[src/rtl/cpu_types_pkg.sv]
// Shared CPU types: register index and pipeline controller state.
package cpu_types_pkg;

  typedef logic [4:0] regbits_t;

  typedef enum logic [1:0] {
    RUN     = 2'd0,
    MEMWAIT = 2'd1,
    HALTED  = 2'd2
  } pctrl_state_t;

endpackage

[src/rtl/hazard_detect.sv]
// Load-use detector: load in EX writes a register read by ID.
module hazard_detect
  import cpu_types_pkg::*;
(
  input  logic     ex_dren,
  input  regbits_t ex_rt,
  input  regbits_t id_rs,
  input  regbits_t id_rt,
  output logic     load_use
);

  logic hit;

  assign hit = (ex_rt == id_rs) || (ex_rt == id_rt);

  // r0 is hardwired, so a load into it never creates a hazard
  assign load_use = ex_dren && (ex_rt != '0) && hit;

endmodule

[src/rtl/pipeline_ctrl.sv]
// Central stall/flush controller for the five-stage pipeline.
module pipeline_ctrl
  import cpu_types_pkg::*;
#(
  parameter int CNT_W = 32
) (
  input  logic             CLK,
  input  logic             nRST,
  input  logic             ihit,
  input  logic             dhit,
  input  logic             mem_dren,
  input  logic             mem_dwen,
  input  logic             mem_redirect,
  input  logic             mem_halt,
  input  logic             ex_dren,
  input  regbits_t         ex_rt,
  input  regbits_t         id_rs,
  input  regbits_t         id_rt,
  output logic             pc_en,
  output logic             ifid_en,
  output logic             ifid_flush,
  output logic             idex_en,
  output logic             idex_flush,
  output logic             exmem_en,
  output logic             exmem_flush,
  output logic             memwb_en,
  output logic             memwb_flush,
  output logic             halt,
  output logic [CNT_W-1:0] stall_cnt,
  output logic [CNT_W-1:0] flush_cnt
);

  pctrl_state_t     state_q, state_d;
  logic [CNT_W-1:0] stall_q, stall_d;
  logic [CNT_W-1:0] flush_q, flush_d;

  logic load_use;
  logic halted;
  logic dwait;
  logic ev_halt, ev_dwait, ev_redir, ev_lu, ev_imiss;

  hazard_detect u_hazard (
    .ex_dren  (ex_dren),
    .ex_rt    (ex_rt),
    .id_rs    (id_rs),
    .id_rt    (id_rt),
    .load_use (load_use)
  );

  assign halted = (state_q == HALTED);
  assign dwait  = (mem_dren | mem_dwen) & ~dhit;

  // One-hot event select, highest priority first
  assign ev_halt  = ~halted & mem_halt;
  assign ev_dwait = ~halted & ~mem_halt & dwait;
  assign ev_redir = ~halted & ~mem_halt & ~dwait
                  & mem_redirect;
  assign ev_lu    = ~halted & ~mem_halt & ~dwait
                  & ~mem_redirect & load_use;
  assign ev_imiss = ~halted & ~mem_halt & ~dwait
                  & ~mem_redirect & ~load_use & ~ihit;

  always_comb begin
    state_d     = state_q;
    pc_en       = 1'b1;
    ifid_en     = 1'b1;
    ifid_flush  = 1'b0;
    idex_en     = 1'b1;
    idex_flush  = 1'b0;
    exmem_en    = 1'b1;
    exmem_flush = 1'b0;
    memwb_en    = 1'b1;
    memwb_flush = 1'b0;
    if (!halted) state_d = RUN;
    unique case (1'b1)
      halted: begin
        pc_en    = 1'b0;
        ifid_en  = 1'b0;
        idex_en  = 1'b0;
        exmem_en = 1'b0;
        memwb_en = 1'b0;
      end
      ev_halt: begin
        pc_en       = 1'b0;
        ifid_flush  = 1'b1;
        idex_flush  = 1'b1;
        exmem_flush = 1'b1;
        state_d     = HALTED;
      end
      ev_dwait: begin
        pc_en       = 1'b0;
        ifid_en     = 1'b0;
        idex_en     = 1'b0;
        exmem_en    = 1'b0;
        memwb_flush = 1'b1;
        state_d     = MEMWAIT;
      end
      ev_redir: begin
        ifid_flush  = 1'b1;
        idex_flush  = 1'b1;
        exmem_flush = 1'b1;
      end
      ev_lu: begin
        pc_en      = 1'b0;
        ifid_en    = 1'b0;
        idex_flush = 1'b1;
      end
      ev_imiss: begin
        pc_en      = 1'b0;
        ifid_flush = 1'b1;
      end
      default: ;
    endcase
  end

  always_comb begin
    stall_d = stall_q;
    flush_d = flush_q;
    if (!halted && !pc_en) stall_d = stall_q + CNT_W'(1);
    if (ev_redir)          flush_d = flush_q + CNT_W'(1);
  end

  always_ff @(posedge CLK or negedge nRST) begin
    if (!nRST) begin
      state_q <= RUN;
      stall_q <= '0;
      flush_q <= '0;
    end else begin
      state_q <= state_d;
      stall_q <= stall_d;
      flush_q <= flush_d;
    end
  end

  assign halt      = halted;
  assign stall_cnt = stall_q;
  assign flush_cnt = flush_q;

endmodule

[config.mk]
export PLATFORM = asap7
export DESIGN_NAME = pipeline_ctrl
export DESIGN_NICKNAME = d
export VERILOG_FILES = /design/src/rtl/cpu_types_pkg.sv /design/src/rtl/hazard_detect.sv /design/src/rtl/pipeline_ctrl.sv
export SDC_FILE = /design/constraint.sdc
export NUM_CORES = 1
export LEC_CHECK = 0
export BUFFER_PORTS_ARGS = -buffer_cell BUFx3_ASAP7_75t_R
export CAP_MARGIN = 0
export CORE_MARGIN = 1
export CORE_UTILIZATION = 55
export CORNER = TC
export DETAILED_ROUTE_END_ITERATION = 10
export PLACE_DENSITY = 0.91
export SYNTH_ARGS = -nofsm -noshare
export SYNTH_HDL_FRONTEND = slang
export SYNTH_SLANG_ARGS = --single-unit
[constraint.sdc]
# times in ps, capacitances in fF
create_clock -name CLK -period 680 [get_ports CLK]
set_input_delay 68 -clock CLK [delete_from_list [all_inputs] [get_ports CLK]]
set_output_delay 68 -clock CLK [all_outputs]
set_load 0.5 [all_outputs]
==> PnR_summary.wiki, run 1 <==
{| class="wikitable"
! Metric !! Value
|-
| Result of the run || completed
|-
| Dominant cell by count in the synthesized netlist || INVx1
|-
| Simple-gate share of the synthesized area || 0.2074
|-
| Insertion delay to the later sink of the worst-skew pair || 62 ps
|-
| Largest family of logic cells by synthesized area || simple AND/OR/NAND/NOR gates
|-
| NumNets Final || 532
|-
| Root cell of the clock tree || BUFx2
|-
| Max clock buf depth || 2
|-
| Postcts setup bufs || 0
|-
| Overall overflow remaining after global route || 0
|-
| Top cells by area, synth || DFFASRHQNx1, XNOR2x2, INVx1
|-
| Number of remaining DRC errors || 0
|-
| Class of the worst hold path || in -> reg
|-
| Number of inserted diodes || 0
|-
| Maximum clock frequency || 2336 MHz
|-
| Time the worst path needs with I/O delays and setup || 428.1 ps
|-
| Placer congestion estimate || 0.5570
|-
| Area share of the largest cell type after synthesis || 0.4816
|-
| Remaining antenna violation count || 0
|-
| Placed Cells incl. Taps || 567
|-
| Post-synthesis share of cell area spent on full adders, half adders and majority gates || 0
|-
| Sum of negative setup slack || 0 ps
|-
| First-pass GRT wire length || 1.591 mm
|-
| Type of destination of the critical path || output port
|-
| Final clock skew || 6.003 ps
|-
| Clock transition time at the flip-flop clock pins of the worst setup and hold paths || 29 ps
|-
| Via density || 6.086
|-
| Number of global-route vias before repair || 3448
|-
| Peak VDD IR || 0.001288 V
|-
| Total clock sinks || 66
|-
| Max-cap violation count || 0
|-
| Max Fanout on Critical Path || 18
|-
| Area of the die || 137.3 µm²
|-
| Core Rows || 35
|-
| Share of cells above drive strength 1 || 0.3848
|-
| Crit path kind || reg -> out
|-
| Final critical-path setup slack || 251.9 ps
|-
| Average routed wire per standard cell || 1.646 µm
|-
| Post-Place Worst Slack || 289.8 ps
|-
| Portion of the clock cycle consumed by the worst path in the final layout || 0.6296
|-
| Global Route Usage Sum || 0.08981
|-
| Cell count after synthesis || 342
|-
| DIE HEIGHT || 11.72 µm
|-
| Dominant synthesized flop cell || DFFASRHQNx1
|-
| Setup-violating endpoint count in the final report || 0
|-
| Total number of vias || 3542
|-
| Crit path arrival time || 360 ps
|-
| Post-CTS resize count || 0
|-
| Filler cells || 464
|-
| Std-Cell Core Area || 91.34 µm²
|-
| Avg Inst Size Synth || 0.1519 µm²
|-
| TritonCTS Buffers || 9
|-
| Headroom to the max-slew limit || 0.3182
|-
| Cell taking the most area after synthesis || DFFASRHQNx1
|-
| Number of synthesis warnings || 1
|-
| # hold bufs at CTS || 0
|-
| Leakage power || 0.05034 µW
|-
| Buffers on Ports || 97
|-
| Share of flip-flops with an asynchronous set or reset after synthesis || 1.000
|-
| Unrepaired setup endpoints after global routing || no
|-
| Router iterations before antenna repair || 4
|-
| Hold_ws || 24.08 ps
|-
| Largest net degree at the start of global routing || 67
|-
| Area of the mapped netlist || 51.95 µm²
|-
| Clock tree from TritonCTS || built
|-
| Cell area power density || 3502 mW/mm²
|-
| Total count of max-transition violations in the final report || 0
|-
| Measured slew at the worst slew-check pin || 218.2 ps
|-
| Sequential-to-total area share from yosys stat || 0.4816
|-
| HPWL after detailed placement || 769.2 µm
|-
| Initial DRC Count || 131
|-
| Number of standard cells in the final layout excluding fillers || 582
|-
| Initial cell density of the core || 0.5687
|-
| Xor/xnor cell area share of the yosys netlist || 0.1830
|-
| Register bit total from synthesis || 66
|-
| Compound-cell area share of the yosys netlist || 0.05754
|-
| CP startpoint kind || flop
|-
| Top cell types by occurrence after synthesis || INVx1, DFFASRHQNx1, XNOR2x2
|-
| Number of distinct library cells after synthesis || 26
|-
| Routed wire length || 958 µm
|-
| H-tree depth || 3
|-
| Area delta synth->final || 27.48%
|-
| Number of hold-slack violations in the final timing report || 0
|-
| Endpoint required time on the critical path || 612 ps
|-
| Ports || 98
|-
| Floorplan die width || 11.72 µm
|}
## final timing paths
kind | from | end | slack (ps) | cells past startpoint
min in group asynchronous | nRST | stall_cnt[25]$_DFFE_PN0P_ | 26 | 1
worst max register to register | stall_cnt[5]$_DFFE_PN0P_ | stall_cnt[27]$_DFFE_PN0P_ | 288 | 6
worst min-delay path | mem_halt | state_q[1]$_DFFE_PN0P_ | 24 | 2
worst min register to register | stall_cnt[19]$_DFFE_PN0P_ | stall_cnt[19]$_DFFE_PN0P_ | 61 | 1
worst max-delay path | state_q[1]$_DFFE_PN0P_ | pc_en | 252 | 6
max in group asynchronous | nRST | flush_cnt[3]$_DFFE_PN0P_ | 592 | 1
## per-layer routing
metal  wire (µm)  vias to the layer above  GRT usage
M5            41                        0    0.03043
M7             0                        -          0
M2           315                     1910     0.1754
M6             0                        0          0
M1             -                     1366          -
M4           115                       48    0.05173
M3           485                      218     0.1843
## power breakdown
| group | switching (µW) | internal [µW] |
|---|---|---|
| sequential | 9.78 | 100 |
| clock | 38.9 | 33.8 |
| combinational | 20.4 | 28.7 |
| total | 69.1 | 163 |
## cells in the final DEF, fill, tap and decap left out, drive strengths merged, types with 10 or more instances in the layout
cell       synthesis  routed
OR3               34      34
AND2              14      14
XOR2              10      10
OAI21             14      14
BUF                7     111
OR2               10      10
OR5               11      11
XNOR2             49      49
TIEHI              1      66
DFFASRHQN         66      66
NOR2              12      12
OR4               23      23
INV               70      71
## worst max-delay path: stages (launching register included)
cell         delay (ps)
DFFASRHQNx1          60
INVx1                25
AOI221x1             42
NAND2x1              40
OAI21x1              17
INVx1                73
BUFx3                40
## kinds of logic after synthesis
family / after synthesis
AO/OA/AOI/OAI: 26
XOR/XNOR: 59
buffers and inverters: 77
flip-flops: 66
AND/OR/NAND/NOR: 113
other: 1
## flip-flops by register name (all words and copies together) (netlist names)
signal and flops:
stall_cnt 32, flush_cnt 32, state_q 2
## stage by stage
stage | total power (µW) | instance area (µm²) | util
6_report | 231.9 | 66.22 | 0.7250
5_1_grt | 240.2 | 66.22 | 0.7250
4_1_cts | 233.1 | 66.22 | 0.7250
3_5_place_dp | 162.3 | 64.76 | 0.7090
3_3_place_gp | 161.3 | 64.76 | 0.7090
2_1_floorplan | 138.9 | 54.79 | -
## cell type report
cell class,instances,area [µm²],share of cell area
Sequential cell,66,25.02,0.3778
Multi-Input combinational cell,198,23.27,0.3514
Timing Repair Buffer,97,8.486,0.1281
Inverter,70,3.062,0.04624
Tie cell,66,2.887,0.04359
Tap cell,70,2.041,0.03082
Clock buffer,14,1.385,0.02092
Clock inverter,1,0.07290,0.001101
Note: power is estimated with default switching activity, not from simulation.
==> run 2: changes to the inputs <==
CORE_UTILIZATION = 49   (was 55)
PLACE_DENSITY = 0.87   (was 0.91)
clock period = 350 ps   (was 680 ps; I/O delays follow)
==> run 2 against run 1 <==
  * Register-to-register slack worse by 290 ps
  * Clock power up 58%
  * Clock-buffer cell count down 1
  * Critical endpoint is now flush_cnt[23]$_DFFE_PN0P_
  * Sequential power up 91%
  * Combinational power up 120%
  * Cell count up 5.3%
  * Cell area up 3.5%
  * Routed wire length up 2.5%
  * Largest power group unchanged
  * Die area up 10%
  * Sequential share of layout area down 1.3 points
  * Critical path type is now reg -> reg
==> PnR_summary.wiki, run 2 (synthesis results as in run 1) <==
{| class="wikitable"
! Metric !! Value
|-
| Result of the run || completed
|-
| Total clock sinks || 66
|-
| Leakage power || 0.05467 µW
|-
| Share of cells above drive strength 1 || 0.4174
|-
| Floorplan die width || 12.30 µm
|-
| Buffers plus inverters on the worst setup path || 1
|-
| Number of inserted diodes || 0
|-
| Slowest stage delay, CP || 66 ps
|-
| NumNets Final || 561
|-
| Routed wire length || 982 µm
|-
| Type of destination of the critical path || flop
|-
| Area of the die || 151.2 µm²
|-
| FF-to-FF setup slack || 1 ps
|-
| CP startpoint kind || flop
|-
| Worst path top cell family by delay || simple AND/OR/NAND/NOR gates
|-
| Remaining antenna violation count || 0
|-
| Global Route Usage Sum || 0.08254
|-
| Endpoint required time on the critical path || 394 ps
|-
| Initial cell density of the core || 0.5068
|-
| Cell repeated most along the worst path || OR5x1
|-
| Clock tree from TritonCTS || built
|-
| Crit path arrival time || 393 ps
|-
| Clock transition time at the flip-flop clock pins of the worst setup and hold paths || 30 ps
|-
| Cell area power density || 6316 mW/mm²
|-
| Core Rows || 37
|-
| Maximum clock frequency || 2867 MHz
|-
| Root cell of the clock tree || BUFx2
|-
| Average routed wire per standard cell || 1.602 µm
|-
| Ports || 98
|-
| Std-Cell Core Area || 102.5 µm²
|-
| Insertion delay to the later sink of the worst-skew pair || 62 ps
|-
| Time the worst path needs with I/O delays and setup || 348.9 ps
|-
| Class of the worst hold path || in -> reg
|-
| Headroom to the max-slew limit || 0.3716
|-
| First-pass GRT wire length || 1.613 mm
|-
| Overall overflow remaining after global route || 0
|-
| Setup-violating endpoint count in the final report || 0
|-
| Final instance area || 68.53 µm²
|-
| Max-cap violation count || 0
|-
| Via density || 5.967
|-
| Crit path kind || reg -> reg
|-
| Router iterations before antenna repair || 2
|-
| Total count of max-transition violations in the final report || 0
|-
| H-tree depth || 3
|-
| Unrepaired setup endpoints after global routing || yes
|-
| HPWL after detailed placement || 790.3 µm
|-
| Number of hold-slack violations in the final timing report || 0
|-
| Buffers on Ports || 97
|-
| Total design power || 432.8 µW
|-
| Area delta synth->final || 31.91%
|-
| Total number of vias || 3658
|-
| Standard cell area after detailed placement || 66.78 µm²
|-
| Peak VDD IR || 0.002624 V
|-
| Slowest stage cell, crit path || DFFASRHQNx1
|-
| Number of global-route vias before repair || 3597
|-
| Measured slew at the worst slew-check pin || 201.1 ps
|-
| Number of remaining DRC errors || 0
|-
| Max Fanout on Critical Path || 6
|-
| WL M3 || 470 µm
|-
| Max clock buf depth || 2
|-
| Final clock skew || 6.906 ps
|-
| TritonCTS Buffers || 9
|-
| Portion of the clock cycle consumed by the worst path in the final layout || 0.9967
|-
| Series of cell instances along the critical path || OR4x1 -> OR5x1 -> OR3x2 -> OR5x1 -> BUFx3 -> NOR2x1 -> XNOR2x2
|-
| M4 routed wirelength || 112 µm
|-
| Placer congestion estimate || 0.5378
|-
| Initial DRC Count || 59
|-
| Routed length on M2 || 352 µm
|-
| Filler cells || 519
|-
| DIE HEIGHT || 12.30 µm
|-
| Most frequent standard cell in the layout excluding fill and tap cells || BUFx3
|-
| Commonest non-fill, non-tap cells in the layout || BUFx3, INVx1, DFFASRHQNx1, TIEHIx1, XNOR2x2
|-
| Largest net degree at the start of global routing || 67
|}
[run 2: cell count changes in the layout (fill, tap and decap cells not counted)]
| cell | change |
|---|---|
| BUFx8 | -1 |
| BUFx6f | +1 |
| BUFx2 | +4 |
| BUFx3 | +25 |
| INVx1 | -1 |
| INVx3 | -1 |
| INVx2 | +1 |
| BUFx10 | -1 |
[run 2: worst register-to-register path, stage delays in order, from the launching register on]
cell and delay, ps:
DFFASRHQNx1 66, OR4x1 50, OR5x1 48, OR3x2 38, OR5x1 63, BUFx3 31, NOR2x1 12, XNOR2x2 25
[run 2: stage by stage]
step	util	setup TNS (ps)	setup slack, ps	hold slack (ps)	cells
2_1_floorplan	-	-63.54	-14.70	13.84	407
3_3_place_gp	0.6515	0	11.06	59.59	592
3_5_place_dp	0.6515	0	4.419	60.69	592
4_1_cts	0.6660	0	0.5848	3.466	610
5_1_grt	0.6686	-25.22	-6.764	1.515	613
6_report	0.6686	0	1.145	8.010	613
[run 2: worst paths after layout]
path / from / to / cells after the start
setup / recovery: flush_cnt[7]$_DFFE_PN0P_ / flush_cnt[23]$_DFFE_PN0P_ / 7
hold / removal: mem_halt / state_q[1]$_DFFE_PN0P_ / 3
setup reg to reg: flush_cnt[7]$_DFFE_PN0P_ / flush_cnt[23]$_DFFE_PN0P_ / 7
hold reg to reg: stall_cnt[19]$_DFFE_PN0P_ / stall_cnt[19]$_DFFE_PN0P_ / 1
max in group asynchronous: nRST / flush_cnt[5]$_DFFE_PN0P_ / 2
min in group asynchronous: nRST / stall_cnt[25]$_DFFE_PN0P_ / 2
[run 2: what timing repair did]
action	4_1_cts	5_1_grt
hold buffers	2	1
endpoints found under the hold margin	2	1
endpoints found under the setup margin	3	11
gates resized for setup	0	1
setup buffers	3	2
pin swaps	3	9
[run 2: cell type report]
class | instances | area (µm²) | share of cell area
Sequential cell | 66 | 25.02 | 0.3651
Multi-Input combinational cell | 198 | 23.27 | 0.3396
Timing Repair Buffer | 126 | 11.04 | 0.1611
Inverter | 70 | 3.076 | 0.04489
Tie cell | 66 | 2.887 | 0.04213
Tap cell | 74 | 2.158 | 0.03149
Clock buffer | 13 | 1.079 | 0.01574
[run 2: metal layers]
metal / vias to the layer above / global-route usage / part of all wire
M1: 1420 / - / -
M2: 1986 / 0.1693 / 0.36
M3: 207 / 0.1600 / 0.48
M4: 45 / 0.04414 / 0.11
M5: 0 / 0.03491 / 0.047
M6: 0 / 0 / 0
M7: - / 0 / 0
[run 2: report_power, final]
| group | total [µW] | switching, µW | leakage (µW) | internal (µW) |
|---|---|---|---|---|
| clock network | 115 | 69.3 | 0.00113 | 46.0 |
| logic | 108 | 46.1 | 0.0419 | 61.8 |
| registers | 210 | 14.7 | 0.0117 | 195 |
==> run 3: changes to the inputs <==
BUFFER_PORTS_ARGS = unset   (was -buffer_cell BUFx3_ASAP7_75t_R)
CORE_UTILIZATION = 55   (was 49)
DONT_BUFFER_PORTS = 1   (was unset)
MAX_ROUTING_LAYER = M5   (was unset)
PLACE_DENSITY = 0.85   (was 0.87)
==> run 3 against run 2 <==
  * Clock-buffer cell count increased by 2
  * Largest power group unchanged
  * Critical path type unchanged
  * Die area decreased by 9.2%
  * First-iteration DRC count increased by 46%
  * Non-clock buffer count decreased by 89
  * Critical endpoint is now flush_cnt[24]$_DFFE_PN0P_
  * Cell area decreased by 11%
==> PnR_summary.wiki, run 3 (synthesis results as in run 1) <==
{| class="wikitable"
! Metric !! Value
|-
| Routed wire length || 943 µm
|-
| Worst path top cell family by delay || simple AND/OR/NAND/NOR gates
|-
| Std-Cell Core Area || 91.34 µm²
|-
| Class of the worst hold path || in -> reg
|-
| Insertion delay to the later sink of the worst-skew pair || 62 ps
|-
| Slowest stage delay, CP || 66 ps
|-
| Time the worst path needs with I/O delays and setup || 346.2 ps
|-
| Largest net degree at the start of global routing || 45
|-
| FF-to-FF setup slack || 4 ps
|-
| Remaining antenna violation count || 0
|-
| Buffers plus inverters on the worst setup path || 0
|-
| Peak VDD IR || 0.002471 V
|-
| Share of cells above drive strength 1 || 0.3053
|-
| Buffers on Ports || 0
|-
| Series of cell instances along the critical path || OR4x1 -> OR5x1 -> OR3x2 -> OR5x1 -> OR3x1 -> XNOR2x2
|-
| Via density || 6.460
|-
| Slowest stage cell, crit path || DFFASRHQNx1
|-
| Result of the run || completed
|-
| Crit path arrival time || 389 ps
|-
| Cell area power density || 7260 mW/mm²
|-
| Headroom to the max-slew limit || 0.3987
|-
| Root cell of the clock tree || BUFx2
|-
| Commonest non-fill, non-tap cells in the layout || INVx1, DFFASRHQNx1, TIEHIx1, XNOR2x2, OR3x1
|-
| Initial DRC Count || 86
|-
| Cell repeated most along the worst path || OR5x1
|-
| Total count of max-transition violations in the final report || 0
|-
| H-tree depth || 3
|-
| Clock tree from TritonCTS || built
|-
| Final clock skew || 6.869 ps
|-
| M4 routed wirelength || 119 µm
|-
| Endpoint required time on the critical path || 393 ps
|-
| Max-cap violation count || 0
|-
| CP startpoint kind || flop
|-
| TritonCTS Buffers || 9
|-
| Setup-violating endpoint count in the final report || 0
|-
| HPWL after detailed placement || 729.9 µm
|-
| Number of hold-slack violations in the final timing report || 0
|-
| Number of inserted diodes || 0
|-
| Unrepaired setup endpoints after global routing || yes
|-
| Placer congestion estimate || 0.6593
|-
| Number of global-route vias before repair || 3309
|-
| Initial cell density of the core || 0.5687
|-
| First-pass GRT wire length || 1.558 mm
|-
| Clock transition time at the flip-flop clock pins of the worst setup and hold paths || 34 ps
|-
| Placed Cells incl. Taps || 493
|-
| Type of destination of the critical path || flop
|-
| Number of standard cells in the final layout excluding fillers || 522
|-
| NumNets Final || 472
|-
| Routed length on M2 || 311 µm
|-
| Global Route Usage Sum || 0.1156
|-
| Area delta synth->final || 17.85%
|-
| Ports || 98
|-
| Floorplan die width || 11.72 µm
|-
| Area of the die || 137.3 µm²
|-
| DIE HEIGHT || 11.72 µm
|-
| Total number of vias || 3372
|-
| Total clock sinks || 66
|-
| Average routed wire per standard cell || 1.807 µm
|-
| Measured slew at the worst slew-check pin || 192.4 ps
|-
| Maximum clock frequency || 2888 MHz
|-
| Overall overflow remaining after global route || 0
|-
| Number of remaining DRC errors || 0
|-
| Portion of the clock cycle consumed by the worst path in the final layout || 0.9892
|-
| Crit path kind || reg -> reg
|-
| Max Fanout on Critical Path || 6
|-
| Sum of negative setup slack || 0 ps
|-
| Max clock buf depth || 2
|-
| Leakage power || 0.04290 µW
|-
| Total design power || 444.5 µW
|-
| Router iterations before antenna repair || 3
|-
| Core Rows || 35
|-
| WL M3 || 465 µm
|-
| Most frequent standard cell in the layout excluding fill and tap cells || INVx1
|}
==> run 3: through the flow <==
stage | hold slack [ps] | setup slack, ps | instance area, µm² | utilization
finish | 7.697 | 3.775 | 61.22 | 0.6702
floorplan | 13.84 | -14.70 | 54.79 | -
global placement | 14.94 | 4.425 | 58.35 | 0.6388
detailed placement | 14.88 | -2.669 | 58.35 | 0.6388
CTS | 0.5599 | 2.109 | 61.05 | 0.6683
global route | 0.6728 | -2.044 | 61.22 | 0.6702
==> run 3: cell type report <==
class,instances,area [µm²]
Fill cell,443,30.12
Sequential cell,66,25.02
Multi-Input combinational cell,198,23.28
Timing Repair Buffer,37,3.237
Inverter,70,3.062
Tie cell,66,2.887
Tap cell,70,2.041
Clock buffer,15,1.691
==> run 3: final timing paths <==
kind,start,to,depth (start not counted)
setup / recovery,flush_cnt[7]$_DFFE_PN0P_,flush_cnt[24]$_DFFE_PN0P_,6
hold / removal,mem_halt,state_q[1]$_DFFE_PN0P_,3
setup reg to reg,flush_cnt[7]$_DFFE_PN0P_,flush_cnt[24]$_DFFE_PN0P_,6
hold reg to reg,stall_cnt[19]$_DFFE_PN0P_,stall_cnt[19]$_DFFE_PN0P_,1
max in group asynchronous,nRST,stall_cnt[16]$_DFFE_PN0P_,5
min in group asynchronous,nRST,stall_cnt[19]$_DFFE_PN0P_,4
==> run 3: per-layer routing <==
metal,GRT usage,vias up,share of wire
M6,-,0,0
M3,0.1780,233,0.49
M2,0.1831,1836,0.33
M4,0.03939,58,0.13
M1,-,1245,-
M5,0.03561,0,0.050
M7,-,-,0
==> run 3: what timing repair did <==
item | in CTS | in global routing
hold buffers | 10 | 1
endpoints found under the setup margin | 3 | 9
hold endpoints to repair | 69 | 9
setup buffers | 2 | 1
pin swaps | 2 | 8
==> run 3: tightest hold or removal path, delay by kind of cell <==
family	cells	cell delay (ps)
AO/OA/AOI/OAI	1	18
buffers and inverters	2	34
==> run 3: power by group <==
part,leakage (µW),total (µW),internal [µW],switching [µW]
registers,0.0117,209,195,14.5
logic,0.0291,77.9,38.7,39.2
clock network,0.00208,157,83.1,74.3
